**src/rtl/mmu_yram_p2s_pkg.sv**
```systemverilog
// ----------------------------------------------------------------------------
// mmu_yram_p2s_pkg
// Shared definitions for the result-side parallel-in / serial-out buffer.
//   - Default geometry (bits per lane, lanes per beat, lanes per word,
//     address width) used as parameter defaults by the top level.
//   - State encoding of the beat-streaming FSM.
// ----------------------------------------------------------------------------
package mmu_yram_p2s_pkg;

    localparam int P2S_INTWIDTH = 16;
    localparam int P2S_CORE_N   = 4;
    localparam int P2S_KSIZE    = 16;
    localparam int P2S_VAW      = 8;

    typedef enum logic {
        ST_IDLE   = 1'b0,
        ST_STREAM = 1'b1
    } p2s_state_t;

endpackage

```
**src/rtl/mmu_yram_p2s_wfifo2.sv**
```systemverilog
// ----------------------------------------------------------------------------
// mmu_wfifo2
// Two-entry FIFO of arbitrary width; the head entry is always visible.
// Ports:
//   clk      in   clock, rising edge
//   rst      in   asynchronous active-high reset (pointers and count only)
//   i_push   in   write i_din at the tail (ignored when full)
//   i_pop    in   drop the head entry (ignored when empty)
//   i_din    in   W-bit entry to write
//   o_head   out  current head entry
//   o_count  out  number of stored entries, 0..2
//   o_full   out  count == 2
//   o_empty  out  count == 0
// ----------------------------------------------------------------------------
module mmu_wfifo2 #(
    parameter int W = 8
) (
    input  logic         clk,
    input  logic         rst,
    input  logic         i_push,
    input  logic         i_pop,
    input  logic [W-1:0] i_din,
    output logic [W-1:0] o_head,
    output logic [1:0]   o_count,
    output logic         o_full,
    output logic         o_empty
);

    logic [W-1:0] r_mem0;
    logic [W-1:0] r_mem1;
    logic         r_wr_ptr;
    logic         r_rd_ptr;
    logic [1:0]   r_count;
    logic         w_push;
    logic         w_pop;

    assign o_full  = (r_count == 2'd2);
    assign o_empty = (r_count == 2'd0);
    assign o_count = r_count;
    assign w_push  = i_push & ~o_full;
    assign w_pop   = i_pop & ~o_empty;
    assign o_head  = r_rd_ptr ? r_mem1 : r_mem0;

    always_ff @(posedge clk or posedge rst) begin
        if (rst) begin
            r_wr_ptr <= 1'b0;
            r_rd_ptr <= 1'b0;
            r_count  <= 2'd0;
        end else begin
            if (w_push) r_wr_ptr <= ~r_wr_ptr;
            if (w_pop)  r_rd_ptr <= ~r_rd_ptr;
            case ({w_push, w_pop})
                2'b10:   r_count <= r_count + 2'd1;
                2'b01:   r_count <= r_count - 2'd1;
                default: r_count <= r_count;
            endcase
        end
    end

    // Entry storage carries no reset: contents are only observed while count != 0.
    always_ff @(posedge clk) begin
        if (w_push) begin
            if (r_wr_ptr) r_mem1 <= i_din;
            else          r_mem0 <= i_din;
        end
    end

endmodule

```
**src/rtl/mmu_yram_p2s.sv**
```systemverilog
// ----------------------------------------------------------------------------
// mmu_yram_p2s
// Parallel-in / serial-out result buffer. Each accepted KSIZE-lane word is
// replayed as ITERA = KSIZE/CORE_N beats of CORE_N lanes, lane 0 first, each
// beat tagged with the per-bank write address head_addr*ITERA + beat.
// Ports:
//   clk           in   clock, rising edge
//   rst_n         in   asynchronous reset, active-high despite the name
//   Y_din         in   INTWIDTH*KSIZE wide input word
//   Y_din_addr    in   word address
//   Y_din_valid   in   input word valid
//   Y_din_ready   out  buffer has a free slot (registered state only)
//   Y_dout        out  current CORE_N-lane beat
//   Y_dout_addr   out  beat address (truncated to VAW bits)
//   Y_dout_valid  out  beat valid
//   Y_dout_ready  in   downstream accepts beat
//   Y_dout_last   out  current beat is the final one of its word
//   busy          out  at least one word is buffered
//   word_done     out  one-cycle pulse after a word's last beat is accepted
// ----------------------------------------------------------------------------
module mmu_yram_p2s
    import mmu_yram_p2s_pkg::*;
#(
    parameter int INTWIDTH = P2S_INTWIDTH,
    parameter int CORE_N   = P2S_CORE_N,
    parameter int KSIZE    = P2S_KSIZE,
    parameter int VAW      = P2S_VAW
) (
    input  logic                         clk,
    input  logic                         rst_n,
    input  logic [INTWIDTH*KSIZE-1:0]    Y_din,
    input  logic [VAW-1:0]               Y_din_addr,
    input  logic                         Y_din_valid,
    output logic                         Y_din_ready,
    output logic [INTWIDTH*CORE_N-1:0]   Y_dout,
    output logic [VAW-1:0]               Y_dout_addr,
    output logic                         Y_dout_valid,
    input  logic                         Y_dout_ready,
    output logic                         Y_dout_last,
    output logic                         busy,
    output logic                         word_done
);

    localparam int ITERA  = KSIZE / CORE_N;
    localparam int BW     = $clog2(ITERA);
    localparam int BEAT_W = INTWIDTH * CORE_N;
    localparam int WORD_W = INTWIDTH * KSIZE;
    localparam int ENT_W  = WORD_W + VAW;
    localparam logic [BW-1:0] LAST_BEAT = BW'(ITERA - 1);

    p2s_state_t        r_state;
    logic [BW-1:0]     r_beat;
    logic              r_word_done;

    logic [ENT_W-1:0]  w_head;
    logic [WORD_W-1:0] w_head_data;
    logic [VAW-1:0]    w_head_addr;
    logic [1:0]        w_count;
    logic [1:0]        w_count_nxt;
    logic              w_full;
    logic              w_empty;
    logic              w_push;
    logic              w_fire;
    logic              w_last_beat;
    logic              w_pop;
    logic [BEAT_W-1:0] w_beats [ITERA];
    logic [VAW-1:0]    w_beat_addr;

    mmu_wfifo2 #(
        .W(ENT_W)
    ) u_wfifo (
        .clk     (clk),
        .rst     (rst_n),
        .i_push  (w_push),
        .i_pop   (w_pop),
        .i_din   ({Y_din, Y_din_addr}),
        .o_head  (w_head),
        .o_count (w_count),
        .o_full  (w_full),
        .o_empty (w_empty)
    );

    assign w_head_data = w_head[ENT_W-1:VAW];
    assign w_head_addr = w_head[VAW-1:0];

    // Ready comes straight from the stored count, so a slot freed by a pop
    // only shows up on the following cycle.
    assign Y_din_ready = ~w_full;
    assign w_push      = Y_din_valid & Y_din_ready;
    assign w_fire      = Y_dout_valid & Y_dout_ready;
    assign w_last_beat = (r_beat == LAST_BEAT);
    assign w_pop       = w_fire & w_last_beat;

    always_comb begin
        w_count_nxt = w_count;
        case ({w_push, w_pop})
            2'b10:   w_count_nxt = w_count + 2'd1;
            2'b01:   w_count_nxt = w_count - 2'd1;
            default: w_count_nxt = w_count;
        endcase
    end

    always_ff @(posedge clk or posedge rst_n) begin
        if (rst_n) begin
            r_state     <= ST_IDLE;
            r_beat      <= '0;
            r_word_done <= 1'b0;
        end else begin
            r_word_done <= w_pop;
            case (r_state)
                ST_IDLE: begin
                    r_beat <= '0;
                    if (w_push) r_state <= ST_STREAM;
                end
                ST_STREAM: begin
                    if (w_fire) begin
                        if (w_last_beat) begin
                            r_beat <= '0;
                            if (w_count_nxt == 2'd0) r_state <= ST_IDLE;
                        end else begin
                            r_beat <= r_beat + 1'b1;
                        end
                    end
                end
                default: begin
                    r_state <= ST_IDLE;
                    r_beat  <= '0;
                end
            endcase
        end
    end

    // Split the head word into beats; beat b holds lanes b*CORE_N .. b*CORE_N+CORE_N-1.
    for (genvar g = 0; g < ITERA; g++) begin : g_beats
        assign w_beats[g] = w_head_data[g*BEAT_W +: BEAT_W];
    end

    // ITERA is a power of two, so head_addr*ITERA + beat is a shift plus OR;
    // the shift drops the top bits, giving the mod 2^VAW wrap.
    assign w_beat_addr = (w_head_addr << BW) | VAW'(r_beat);

    assign Y_dout_valid = ~w_empty;
    assign busy         = ~w_empty;
    assign Y_dout_last  = Y_dout_valid & w_last_beat;
    assign Y_dout       = Y_dout_valid ? w_beats[r_beat] : '0;
    assign Y_dout_addr  = Y_dout_valid ? w_beat_addr : '0;
    assign word_done    = r_word_done;

endmodule
```
**config.mk**
```make
export PLATFORM = asap7
export DESIGN_NAME = mmu_yram_p2s
export DESIGN_NICKNAME = d
export VERILOG_FILES = /design/src/rtl/mmu_yram_p2s_pkg.sv /design/src/rtl/mmu_yram_p2s_wfifo2.sv /design/src/rtl/mmu_yram_p2s.sv
export SDC_FILE = /design/constraint.sdc
export NUM_CORES = 1
export LEC_CHECK = 0
export ABC_AREA = 1
export BUFFER_PORTS_ARGS = -buffer_cell BUFx2_ASAP7_75t_R
export CAP_MARGIN = 5
export CORE_AREA = 1 1 41 41.2
export CORNER = BC
export DETAILED_ROUTE_END_ITERATION = 12
export DIE_AREA = 0 0 42 42.2
export MAX_ROUTING_LAYER = M5
export PLACE_DENSITY = 0.44
export SYNTH_ARGS = -nofsm -noshare
export SYNTH_HDL_FRONTEND = slang
export SYNTH_HIERARCHICAL = 1
export SYNTH_MINIMUM_KEEP_SIZE = 0
export SYNTH_SLANG_ARGS = --single-unit
```
**constraint.sdc**
```tcl
# times in ps, capacitances in fF
create_clock -name clk -period 300 [get_ports clk]
set_input_delay 15 -clock clk [delete_from_list [all_inputs] [get_ports clk]]
set_output_delay 15 -clock clk [all_outputs]
set_load 1 [all_outputs]
```
After elaboration in Yosys (flattened, before gate mapping)
Cells that the tools add are included.

Register bits: 536. Input port bits: 268. Word-level logic and storage cells: 53.

Add/subtract/negate cells: 3. Magnitude comparators: 1. Equal/unequal tests: 7. Mux-type cells: 16. Bitwise gates (word level): 13. Reduce and logical (&&, ||, !) cells: 5.

Operator list (number): two-way mux 264 bit (1); two-way mux 64 bit (3); binary-select mux 64 bit (select 2 bit) (1); case mux 2 bit (2 select lines) (3); equality test 2 bit, second input constant (4); two-way mux 8 bit (1); bitwise OR 8 x 2 -> 8 bit (1); AND 1 bit (6); NOT 1 bit (5); adder 2 x 1 -> 2 bit, second input constant (2); equality test 2 x 1 -> 1 bit, second input constant (2); logical NOT 2 bit (2); two-way mux 1 bit (4); two-way mux 2 bit (2); AND reduction 2 bit (2); greater-or-equal comparator 3 bit, second input constant (1); NOT 2 -> 3 bit (1); != test 2 x 1 -> 1 bit, second input constant (1); case mux 1 bit (2 select lines) (1); nonzero test 2 bit (1); subtractor 2 x 1 -> 2 bit, second input constant (1).

Longest topological paths before layout
Gate-level depths: netlist (run 1).

Word-level depth: 11. Mapped depth: 14. Gate-level depth less buffers: 10.

By module
Netlist (run 1), hierarchy kept.

Modules (own cells, without submodules): mmu_wfifo2 (instances 1, cells each 3168, area each 388.630 sq um, seq. area each 155.481 sq um); mmu_yram_p2s (instances 1, cells each 597, area each 55.623 sq um, seq. area each 1.516 sq um).

Least setup slack after synthesis (run 1)
OpenSTA, ideal clock, no wires.

Path kind: register to register. Start: register u_wfifo.r_count[1], in the netlist u_wfifo/o_count[1]. End: register u_wfifo.r_mem0[181]. Library setup time: 15.1 ps. Data arrival time: 224.3 ps. Setup slack: 60.6 ps. Cell stages (with the launch flop): 15. Path buffers: 4. Cell sequence: DFFASRHQNx1 > BUFx2 > INVx1 > NAND2x1 > INVx1 > INVx1 > NAND2x1 > INVx1 > OAI21x1 > BUFx6f > INVx3 > NAND2x2 > BUFx6f > BUFx6f > OAI21x1.

Cells in the longest elaborated chain, start to end: 5.

RTL lines: start: declaration (RTL line mmu_yram_p2s_wfifo2.sv:33) `logic [1:0] r_count;`; start signal: assignment (RTL line mmu_yram_p2s_wfifo2.sv:53) `2'b10: r_count <= r_count + 2'd1;`; start signal: assignment (RTL line mmu_yram_p2s_wfifo2.sv:54) `2'b01: r_count <= r_count - 2'd1;`; start signal: assignment (RTL line mmu_yram_p2s_wfifo2.sv:55) `default: r_count <= r_count;`; equality test 2 bit (RTL line mmu_yram_p2s_wfifo2.sv:37) `assign o_full = (r_count == 2'd2);`; named net w_full (RTL line mmu_yram_p2s.sv:60) `logic w_full;`; NOT 1 bit (RTL line mmu_yram_p2s.sv:88) `assign Y_din_ready = ~w_full;`; named net Y_din_ready (RTL line mmu_yram_p2s.sv:34) `output logic Y_din_ready,`; AND 1 bit (RTL line mmu_yram_p2s.sv:89) `assign w_push = Y_din_valid & Y_din_ready;`; named net w_push (RTL line mmu_yram_p2s.sv:62) `logic w_push;`; AND 1 bit (RTL line mmu_yram_p2s_wfifo2.sv:40) `assign w_push = i_push & ~o_full;`; AND reduction 2 bit (no line); end signal: assignment (RTL line mmu_yram_p2s_wfifo2.sv:64) `else r_mem0 <= i_din;`; end: declaration (RTL line mmu_yram_p2s_wfifo2.sv:29) `logic [W-1:0] r_mem0;`.

The timed path passes the listed nets, and every way through them passes these cells. A chain may end at the register's enable or synchronous reset.

Worst setup path after layout (run 1)
Start: register u_wfifo.r_rd_ptr. End: output Y_dout[30].

Cells in the longest elaborated chain, start to end: 5.

RTL lines: start: declaration (RTL line mmu_yram_p2s_wfifo2.sv:32) `logic r_rd_ptr;`; start signal: assignment (RTL line mmu_yram_p2s_wfifo2.sv:51) `if (w_pop) r_rd_ptr <= ~r_rd_ptr;`; two-way mux 264 bit (RTL line mmu_yram_p2s_wfifo2.sv:42) `assign o_head = r_rd_ptr ? r_mem1 : r_mem0;`; named net w_head[166] (RTL line mmu_yram_p2s.sv:55) `logic [ENT_W-1:0] w_head;`; binary-select mux 64 bit (select 2 bit) (RTL line mmu_yram_p2s.sv:145) `assign Y_dout = Y_dout_valid ? w_beats[r_beat] : '0;`; two-way mux 64 bit (not written as such) (2 in series) (RTL line mmu_yram_p2s.sv:145); two-way mux 64 bit (RTL line mmu_yram_p2s.sv:145); end: declaration (RTL line mmu_yram_p2s.sv:35) `output logic [INTWIDTH*CORE_N-1:0] Y_dout,`.

The timed path passes the listed nets, and every way through them passes these cells. The select of a mux whose other input is x is not followed.

==> results of run 1 <==
[critical path: cells and delay by family (launching register included)]
| family | cells | cell delay [ps] |
|---|---|---|
| AND/OR/NAND/NOR | 2 | 28 |
| flip-flops | 1 | 43 |
| AO/OA/AOI/OAI | 2 | 27 |
| buffers and inverters | 7 | 104 |
[through the flow]
stage | cell area, sq um | util | cells | power, mW
floorplan | 442 | - | 3749 | 2.83
global placement | 463 | 0.290 | 4320 | 2.94
detailed placement | 463 | 0.290 | 4320 | 2.94
CTS | 556 | 0.348 | 5311 | 5.37
global route | 619 | 0.387 | 6123 | 5.66
finish | 619 | 0.387 | 6123 | 5.53
[power by group]
group | total, mW | switching, mW | internal (mW) | leakage, nW
Clock | 2.27 | 1.02 | 1.25 | 13.3
Combinational | 0.597 | 0.216 | 0.381 | 334
Sequential | 2.66 | 0 | 2.66 | 87.4
Total | 5.53 | 1.24 | 4.29 | 435
[state kept, by name, summed over array words and instances, names as in the netlist]
name,cells
r_beat,2
u_wfifo/r_mem0,262
r_state,1
u_wfifo/r_mem1,262
u_wfifo/r_rd_ptr,1
u_wfifo/r_wr_ptr,1
word_done,1
u_wfifo/o_count,2
[routing by layer]
metal,track usage,vias up
M1,-,15500
M2,0.200,20500
M3,0.193,1108
M4,0.0138,236
M5,0.0116,0
M6,-,0
M7,-,-
[final timing paths]
path / from / endpoint / slack (ps) / depth (start not counted)
min in group asynchronous: rst_n / word_done / 10 / 8
max reg2reg: u_wfifo/o_count[0] / u_wfifo/r_mem0[106] / 1 / 14
min reg2reg: u_wfifo/r_mem0[32] / u_wfifo/r_mem0[32] / 41 / 3
min: Y_din[200] / u_wfifo/r_mem1[208] / 3 / 7
max in group asynchronous: rst_n / u_wfifo/o_count[0] / 262 / 9
max: u_wfifo/r_rd_ptr / Y_dout[30] / -12 / 11
[cell usage in the layout (no fill, tap or decap)]
cell,count
BUFx12f,32
BUFx3,137
NOR2x1,262
BUFx12,6
NAND3x1,19
BUFx4f,16
INVx2,3
BUFx24,5
AND2x2,72
INVx8,1
BUFx10,1
NAND3x2,14
OR2x2,64
NOR3x1,1
XOR2x2,4
INVx5,1
DFFASRHQNx1,8
BUFx4,2
OAI21x1,1114
INVx3,6
BUFx16f,36
INVx1,892
BUFx6f,58
NAND2x2,18
INVx6,1
AO21x1,297
TIEHIx1,8
BUFx2,1982
AOI211x1,1
AND2x4,1
DFFHQNx1,524
NAND2x1,55
AOI21x1,68
NOR2x2,37
BUFx8,6
[area by class of cell]
class / count / area [sq um] / area share
Tie cell: 8 / 0.350 / 0.000566
Timing Repair Buffer: 2231 / 179 / 0.289
Clock buffer: 50 / 13.2 / 0.0214
Clock inverter: 5 / 0.394 / 0.000636
Tap cell: 371 / 10.8 / 0.0175
Inverter: 899 / 39.6 / 0.0640
Sequential cell: 532 / 156 / 0.252
Multi-Input combinational cell: 2027 / 220 / 0.355
[what timing repair did]
action | in CTS | in global routing
setup buffers | 25 | 5
hold endpoints to repair | 538 | 304
gates cloned | 25 | 6
endpoints found under the setup margin | 70 | 85
hold buffers | 886 | 801
pin swaps | 51 | 46
gates resized for setup | 177 | 62
==> impl_metrics.toml, run 1 <==
[sta]
fin_ws_ps = -12.2
fin_worst_skew_ps = 9.37
tightest_slew_ps = 136
rsz0062_at_grt = "yes"
hold_viol_final = 0
fin_crit_sh = 1.04
clock.fmax_ghz = 3.20
fin_hold_ws_ps = 3.42
fin_tns_setup_ps = -260
slew_viol_final = 0
setup_viol_count_final = 47
period_minus_slack_ps = 312
maxSlewHeadroom = 0.574

[finish]
antenna_cells = 0
area_growth_syn_to_layout_pct = 40.1
nFillCells = 8225
drive_above_1_share = 0.435
fin_nets = 5998

[detailed_routing]
wl_m2_mm = 5.59
via_per_inst = 6.10
vias = 37300
wire_per_inst_um = 2.24
drtAntennaViolNets = 0
drc = 0
dr.pass1.iters = 6
wirelength_mm = 13.7
wl_m3_mm = 7.26
highest_layer = "M5"
wl_m4_um = 613
drt_iter0_drc = 326

[yosys]
yosys_warnings = 33
netlist_instances = 3743
synth.avg_cell_area_sq_um = 0.118
netlist_area_sq_um = 442

[worst_setup_path]
endpoint_kind = "output port"
crit_path_max_fanout = 8
slowest_stage = "DFFASRHQNx1"
worst_ep_arrival_time_ps = 297
crit_path_max_incr_delay_ps = 43
path_class = "reg -> out"
cp.required_ps = 285
path_cells = "BUFx6f, BUFx12f, BUFx12f, BUFx12f, BUFx12f, AO21x1, INVx1, NAND2x1, NAND3x1, OAI21x1, BUFx3"
cpMostUsedCell = "BUFx12f"
startpoint_type = "flip-flop"

[hold_path]
hold_path.class = "in -> reg"

[clocking]
ctsHtreeMaxLevel = 1
cts.path.max_buffers = 3
cts_tree = "done"
clkSlewWorstSetupHoldPaths_ps = 14
cts_root_buf = "BUFx8"
clkLatencyLatePin_ps = 81
cts_sinks = 532
cts_buffers = 31

[pwr]
power.leakage_nw = 435
powerDensity_nw_per_um2 = 8940
peakVddDrop_mv = 6.89

[die]
start_util = 0.277
die_h_um = 42.2
floorplan.die_area_sq_um = 1770
die_x_um = 42
boundaryPins = 345
rows = 148
core-area_sq_um = 1600

[placement]
dpl.hpwl_mm = 8.70
place.gp.congestion = 0.602
port_buffers = 342
post-place-ws_ps = 31.3

[flow_run]
cap_viol_max_count = 0

[global_routing]
grtUsageTotal = 0.113
grt_pass1_vias = 32200
grt_pass1_wl_mm = 19.1
grt_max_degree = 53
grt_overflow = 0

[run_status]
status = "finished, violations left"
violations = "setup timing"
Power figures use the tool's default switching activity.
==> inputs of run 2 (changes only) <==
--- a/config.mk
+++ b/config.mk
@@ -5,13 +5,12 @@
 export SDC_FILE = /design/constraint.sdc
 export NUM_CORES = 1
 export LEC_CHECK = 0
-export ABC_AREA = 1
 export BUFFER_PORTS_ARGS = -buffer_cell BUFx2_ASAP7_75t_R
 export CAP_MARGIN = 5
-export CORE_AREA = 1 1 41 41.2
+export CORE_AREA = 1 1 37.7 37.9
 export CORNER = BC
 export DETAILED_ROUTE_END_ITERATION = 12
-export DIE_AREA = 0 0 42 42.2
+export DIE_AREA = 0 0 38.7 38.9
 export MAX_ROUTING_LAYER = M5
 export PLACE_DENSITY = 0.44
 export SYNTH_ARGS = -nofsm -noshare
==> constraint.sdc (replaced) <==
# times in ps, capacitances in fF
create_clock -name clk -period 340 [get_ports clk]
set_input_delay 17 -clock clk [delete_from_list [all_inputs] [get_ports clk]]
set_output_delay 17 -clock clk [all_outputs]
set_load 1 [all_outputs]
==> impl_metrics.toml, run 2 <==
[finish]
fin_util = 0.392
largest_registers = "u_wfifo/r_mem0 x262, u_wfifo/r_mem1 x262"
antenna_cells = 0
area_growth_syn_to_layout_pct = 42.1
final_common_cell = "BUFx2"
fin_nets = 5107
final_cells = 5204
final_cell_mix = "1936 x BUFx2, 528 x NOR2x1, 524 x DFFHQNx1"
nFillCells = 7335
drive_above_1_share = 0.559

[detailed_routing]
via_per_inst = 5.87
drc = 0
vias = 30500
drtAntennaViolNets = 0
dr.pass1.iters = 5
drt_iter0_drc = 494
wire_per_inst_um = 2.08
wirelength_mm = 10.8

[die]
start_util = 0.276
rows = 136
die_h_um = 38.9
boundaryPins = 345
die_x_um = 38.7
core-area_sq_um = 1350
floorplan.die_area_sq_um = 1510

[placement]
dpl.hpwl_mm = 7.36
post-place-ws_ps = 52.7
place.gp.congestion = 0.595
port_buffers = 342
dp.cells = 3538

[worst_setup_path]
slowest_stage = "DFFASRHQNx1"
path_cells = "BUFx6f, BUFx6f, BUFx16f, NAND2x1, OA21x2, AND2x2, AO21x1, AO22x1, BUFx2"
crit_path_max_incr_delay_ps = 49
crit_path_max_fanout = 86
path_delay_family = "buffers and inverters"
cp_num_buf_inv = 4
startpoint_type = "flip-flop"
cpMostUsedCell = "BUFx6f"
cp.required_ps = 323
cp_num_cells = 9
worst_ep_arrival_time_ps = 337
endpoint_kind = "output port"
path_class = "reg -> out"
rr_worst_depth = 8

[run_status]
status = "finished, violations left"
violations = "hold timing, setup timing"

[hold_path]
min_path_cells = 4
hold_path.class = "in -> reg"

[sta]
slew_viol_final = 0
period_minus_slack_ps = 354
tightest_slew_ps = 160
maxSlewHeadroom = 0.501
fin_hold_ws_ps = -26.3
fin_worst_skew_ps = 5.50
hold_viol_final = 42
setup_viol_count_final = 16
fin_crit_sh = 1.04
rsz0062_at_grt = "yes"
clock.fmax_ghz = 2.83
fin_ws_ps = -13.8
fin_tns_setup_ps = -96.1

[yosys]
netlist_instances = 2997
netlist_area_sq_um = 372
synth.avg_cell_area_sq_um = 0.124
yosys_warnings = 33

[global_routing]
grtUsageTotal = 0.103
grt_max_degree = 88
grt_overflow = 0
grt_pass1_vias = 25000
grt_pass1_wl_mm = 14.8

[clocking]
cts_tree = "done"
clkSlewWorstSetupHoldPaths_ps = 14
cts.path.max_buffers = 3
cts_sinks = 532
cts_root_buf = "BUFx8"
ctsHtreeMaxLevel = 1
clkLatencyLatePin_ps = 77
cts_buffers = 31

[pwr]
powerDensity_nw_per_um2 = 32700
power.leakage_nw = 318
peakVddDrop_mv = 10.2

[flow_run]
cap_viol_max_count = 0
[run 2: cell count changes in the layout (fill, tap and decap cells not counted), moves of 137 or more]
cell	previous run	this run
AO21x1	297	519
NOR2x1	262	528
NAND2x1	55	241
AO21x2	0	137
OAI21x1	1114	1
INVx1	892	276
OA21x2	0	264
[run 2: worst paths after layout]
| path | from | endpoint | slack [ps] |
|---|---|---|---|
| setup / recovery | u_wfifo/r_rd_ptr | Y_dout[43] | -14 |
| max in group asynchronous | rst_n | u_wfifo/o_count[0] | 305 |
| hold reg to reg | u_wfifo/r_mem1[144] | u_wfifo/r_mem1[144] | 49 |
| hold / removal | Y_din[245] | u_wfifo/r_mem1[253] | -26 |
| min in group asynchronous | rst_n | word_done | 12 |
| setup reg to reg | u_wfifo/o_count[1] | u_wfifo/r_mem0[156] | 15 |
[run 2: layout make-up]
type	instances	area, sq um	share of cell area
Clock buffer	48	13.0	0.0246
Clock inverter	9	0.831	0.00157
Inverter	279	12.3	0.0233
Multi-Input combinational cell	1962	182	0.344
Sequential cell	532	156	0.295
Tap cell	341	9.94	0.0188
Tie cell	8	0.350	0.000662
Timing Repair Buffer	2025	154	0.292
[run 2: tightest hold or removal path: cells and delay by family]
kind | cells | cell delay (ps)
AO/OA/AOI/OAI | 1 | 14
buffers and inverters | 3 | 36
[run 2: repair_timing]
| action | in CTS | in global routing |
|---|---|---|
| pin swaps | 1 | 14 |
| hold buffers | 723 | 869 |
| gates cloned | 0 | 5 |
| endpoints found under the setup margin | 5 | 52 |
| endpoints found under the hold margin | 539 | 359 |
| resized for setup | 4 | 83 |
| setup buffers | 0 | 13 |
[run 2: per-layer routing]
| metal | GRT usage | wire [um] |
|---|---|---|
| M4 | 0.0245 | 509 |
| M2 | 0.211 | 5310 |
| M3 | 0.132 | 4620 |
| M5 | 0.0276 | 361 |
| M7 | - | 0 |
| M6 | - | 0 |
[run 2: through the flow]
step | instance area (sq um) | total power [mW]
6_report | 528 | 17.3
5_1_grt | 528 | 18.0
4_1_cts | 460 | 16.5
3_5_place_dp | 393 | 14.0
3_3_place_gp | 393 | 14.0
2_1_floorplan | 372 | 12.8
[run 2: power by group]
part           switching (mW)  total [mW]  internal (mW)
Clock                   0.918        2.02           1.11
Combinational            4.16        9.67           5.50
Sequential              0.955        5.59           4.64
==> inputs of run 3 (changes only) <==
--- a/config.mk
+++ b/config.mk
@@ -5,14 +5,14 @@
 export SDC_FILE = /design/constraint.sdc
 export NUM_CORES = 1
 export LEC_CHECK = 0
-export BUFFER_PORTS_ARGS = -buffer_cell BUFx2_ASAP7_75t_R
+export BUFFER_PORTS_ARGS = -buffer_cell BUFx4_ASAP7_75t_R
 export CAP_MARGIN = 5
-export CORE_AREA = 1 1 37.7 37.9
+export CORE_AREA = 1 1 26.3 26.5
 export CORNER = BC
 export DETAILED_ROUTE_END_ITERATION = 12
-export DIE_AREA = 0 0 38.7 38.9
+export DIE_AREA = 0 0 27.3 27.5
 export MAX_ROUTING_LAYER = M5
-export PLACE_DENSITY = 0.44
+export PLACE_DENSITY = 0.8
 export SYNTH_ARGS = -nofsm -noshare
 export SYNTH_HDL_FRONTEND = slang
 export SYNTH_HIERARCHICAL = 1
==> impl_metrics.toml, run 3 (synthesis gave the netlist of run 2 again) <==
[run_status]
status = "finished, violations left"
violations = "setup timing"

[die]
core-area_sq_um = 641
rows = 94
start_util = 0.579
boundaryPins = 345
die_h_um = 27.5
floorplan.die_area_sq_um = 751
die_x_um = 27.3

[sta]
rsz0062_at_grt = "yes"
period_minus_slack_ps = 359
fin_crit_sh = 1.06
clock.fmax_ghz = 2.79
maxSlewHeadroom = 0.424
hold_viol_final = 0
fin_ws_ps = -18.7
tightest_slew_ps = 184
slew_viol_final = 0
fin_worst_skew_ps = 5.36
setup_viol_count_final = 10

[worst_setup_path]
path_class = "reg -> out"
cp.required_ps = 323
endpoint_kind = "output port"
crit_path_max_fanout = 62
worst_ep_arrival_time_ps = 342
startpoint_type = "flip-flop"

[global_routing]
grt_overflow = 0
grt_pass1_vias = 27000
grt_max_degree = 100
grtUsageTotal = 0.186
grt_pass1_wl_mm = 13.9

[finish]
final_common_cell = "BUFx2"
final_area_sq_um = 510
fin_nets = 4807
area_growth_syn_to_layout_pct = 37.2
final_cells = 4794
antenna_cells = 0
drive_above_1_share = 0.525
largest_registers = "u_wfifo/r_mem0 x262, u_wfifo/r_mem1 x262"
final_cell_mix = "1324 x BUFx2, 528 x NOR2x1, 524 x DFFHQNx1"

[clocking]
cts_sinks = 532
clkSlewWorstSetupHoldPaths_ps = 21
cts_tree = "done"
clkLatencyLatePin_ps = 74
cts_root_buf = "BUFx8"
ctsHtreeMaxLevel = 1
cts.path.max_buffers = 3
cts_buffers = 28

[detailed_routing]
vias = 32400
drt_iter0_drc = 834
wirelength_mm = 10.8
via_per_inst = 6.77
dr.pass1.iters = 4
wire_per_inst_um = 2.26
drtAntennaViolNets = 0
drc = 0

[placement]
dpl-instance-area_sq_um = 399
dp.cells = 3421
dpl.hpwl_mm = 5.92
place.gp.congestion = 0.655
port_buffers = 342

[pwr]
power.leakage_nw = 312
peakVddDrop_mv = 11.9
powerDensity_nw_per_um2 = 34100

[flow_run]
cap_viol_max_count = 0

[hold_path]
hold_path.class = "in -> reg"
-- run 3: cell types whose count changed in the layout (fill, tap and decap cells not counted), moves of 3 or more --
cell | before | now
BUFx6f | 34 | 27
BUFx16f | 32 | 26
BUFx3 | 44 | 24
NAND2x1 | 241 | 259
BUFx8 | 6 | 3
BUFx2 | 1936 | 1324
BUFx4f | 4 | 9
BUFx4 | 1 | 343
NAND2x2 | 22 | 4
-- run 3: power breakdown --
group / total [mW] / switching (mW) / internal, mW
registers: 5.65 / 1.01 / 4.64
logic: 9.81 / 4.24 / 5.57
clock network: 1.94 / 0.866 / 1.07
total: 17.4 / 6.12 / 11.3
-- run 3: worst paths after layout --
| path | to | slack (ps) | cells after the start | startpoint |
|---|---|---|---|---|
| min in group asynchronous | u_wfifo/o_count[0] | 13 | 7 | rst_n |
| max in group asynchronous | word_done | 300 | 8 | rst_n |
| worst min-delay path | u_wfifo/r_mem0[104] | 5 | 6 | Y_din[96] |
| worst max-delay path | Y_dout[18] | -19 | 9 | u_wfifo/r_rd_ptr |
| worst min register to register | u_wfifo/r_mem1[83] | 49 | 2 | u_wfifo/r_mem1[83] |
| worst max register to register | u_wfifo/r_mem0[130] | 15 | 9 | u_wfifo/o_count[1] |
-- run 3: area by class of cell --
type / count / area [sq um]
Tie cell: 8 / 0.350
Clock buffer: 45 / 12.7
Multi-Input combinational cell: 1962 / 181
Timing Repair Buffer: 1728 / 140
Sequential cell: 532 / 156
Inverter: 279 / 12.3
Clock inverter: 4 / 0.569
Fill cell: 2564 / 132
Tap cell: 236 / 6.88
-- run 3: layer usage --
metal / share of wire / routed length, um / vias to the layer above / GRT usage
M7: 0 / 0 / - / -
M3: 0.49 / 5340 / 2445 / 0.275
M4: 0.11 / 1250 / 354 / 0.0302
M2: 0.35 / 3770 / 17000 / 0.356
M6: 0 / 0 / 0 / -
M1: - / - / 12600 / -
M5: 0.044 / 482 / 0 / 0.0421
-- run 3: timing repair --
action                                  4_1_cts  5_1_grt
setup buffers                                 0        2
hold endpoints to repair                    539      331
endpoints found under the setup margin        0       34
hold buffers                                696      626
resized for setup                             0       25
-- run 3: worst max-delay path: stages (launching register included) --
cell         delay [ps]
DFFASRHQNx1          49
BUFx6f               24
BUFx12f              22
NAND2x1              28
OA21x2               19
AND2x2               16
AO21x1               12
OR2x2                13
OA211x2              20
BUFx4                18
-- run 3: metrics by stage --
stage	worst slack [ps]	hold WS, ps	setup TNS (ps)	power (mW)	util
floorplan	110	12.3	0	12.8	-
global route	-7.14	1.02	-30.0	17.8	0.795
detailed placement	56.1	33.3	0	14.0	0.622
finish	-18.7	5.15	-65.5	17.4	0.795
CTS	2.77	-43.7	0	16.5	0.722
global placement	60.6	33.4	0	13.9	0.622
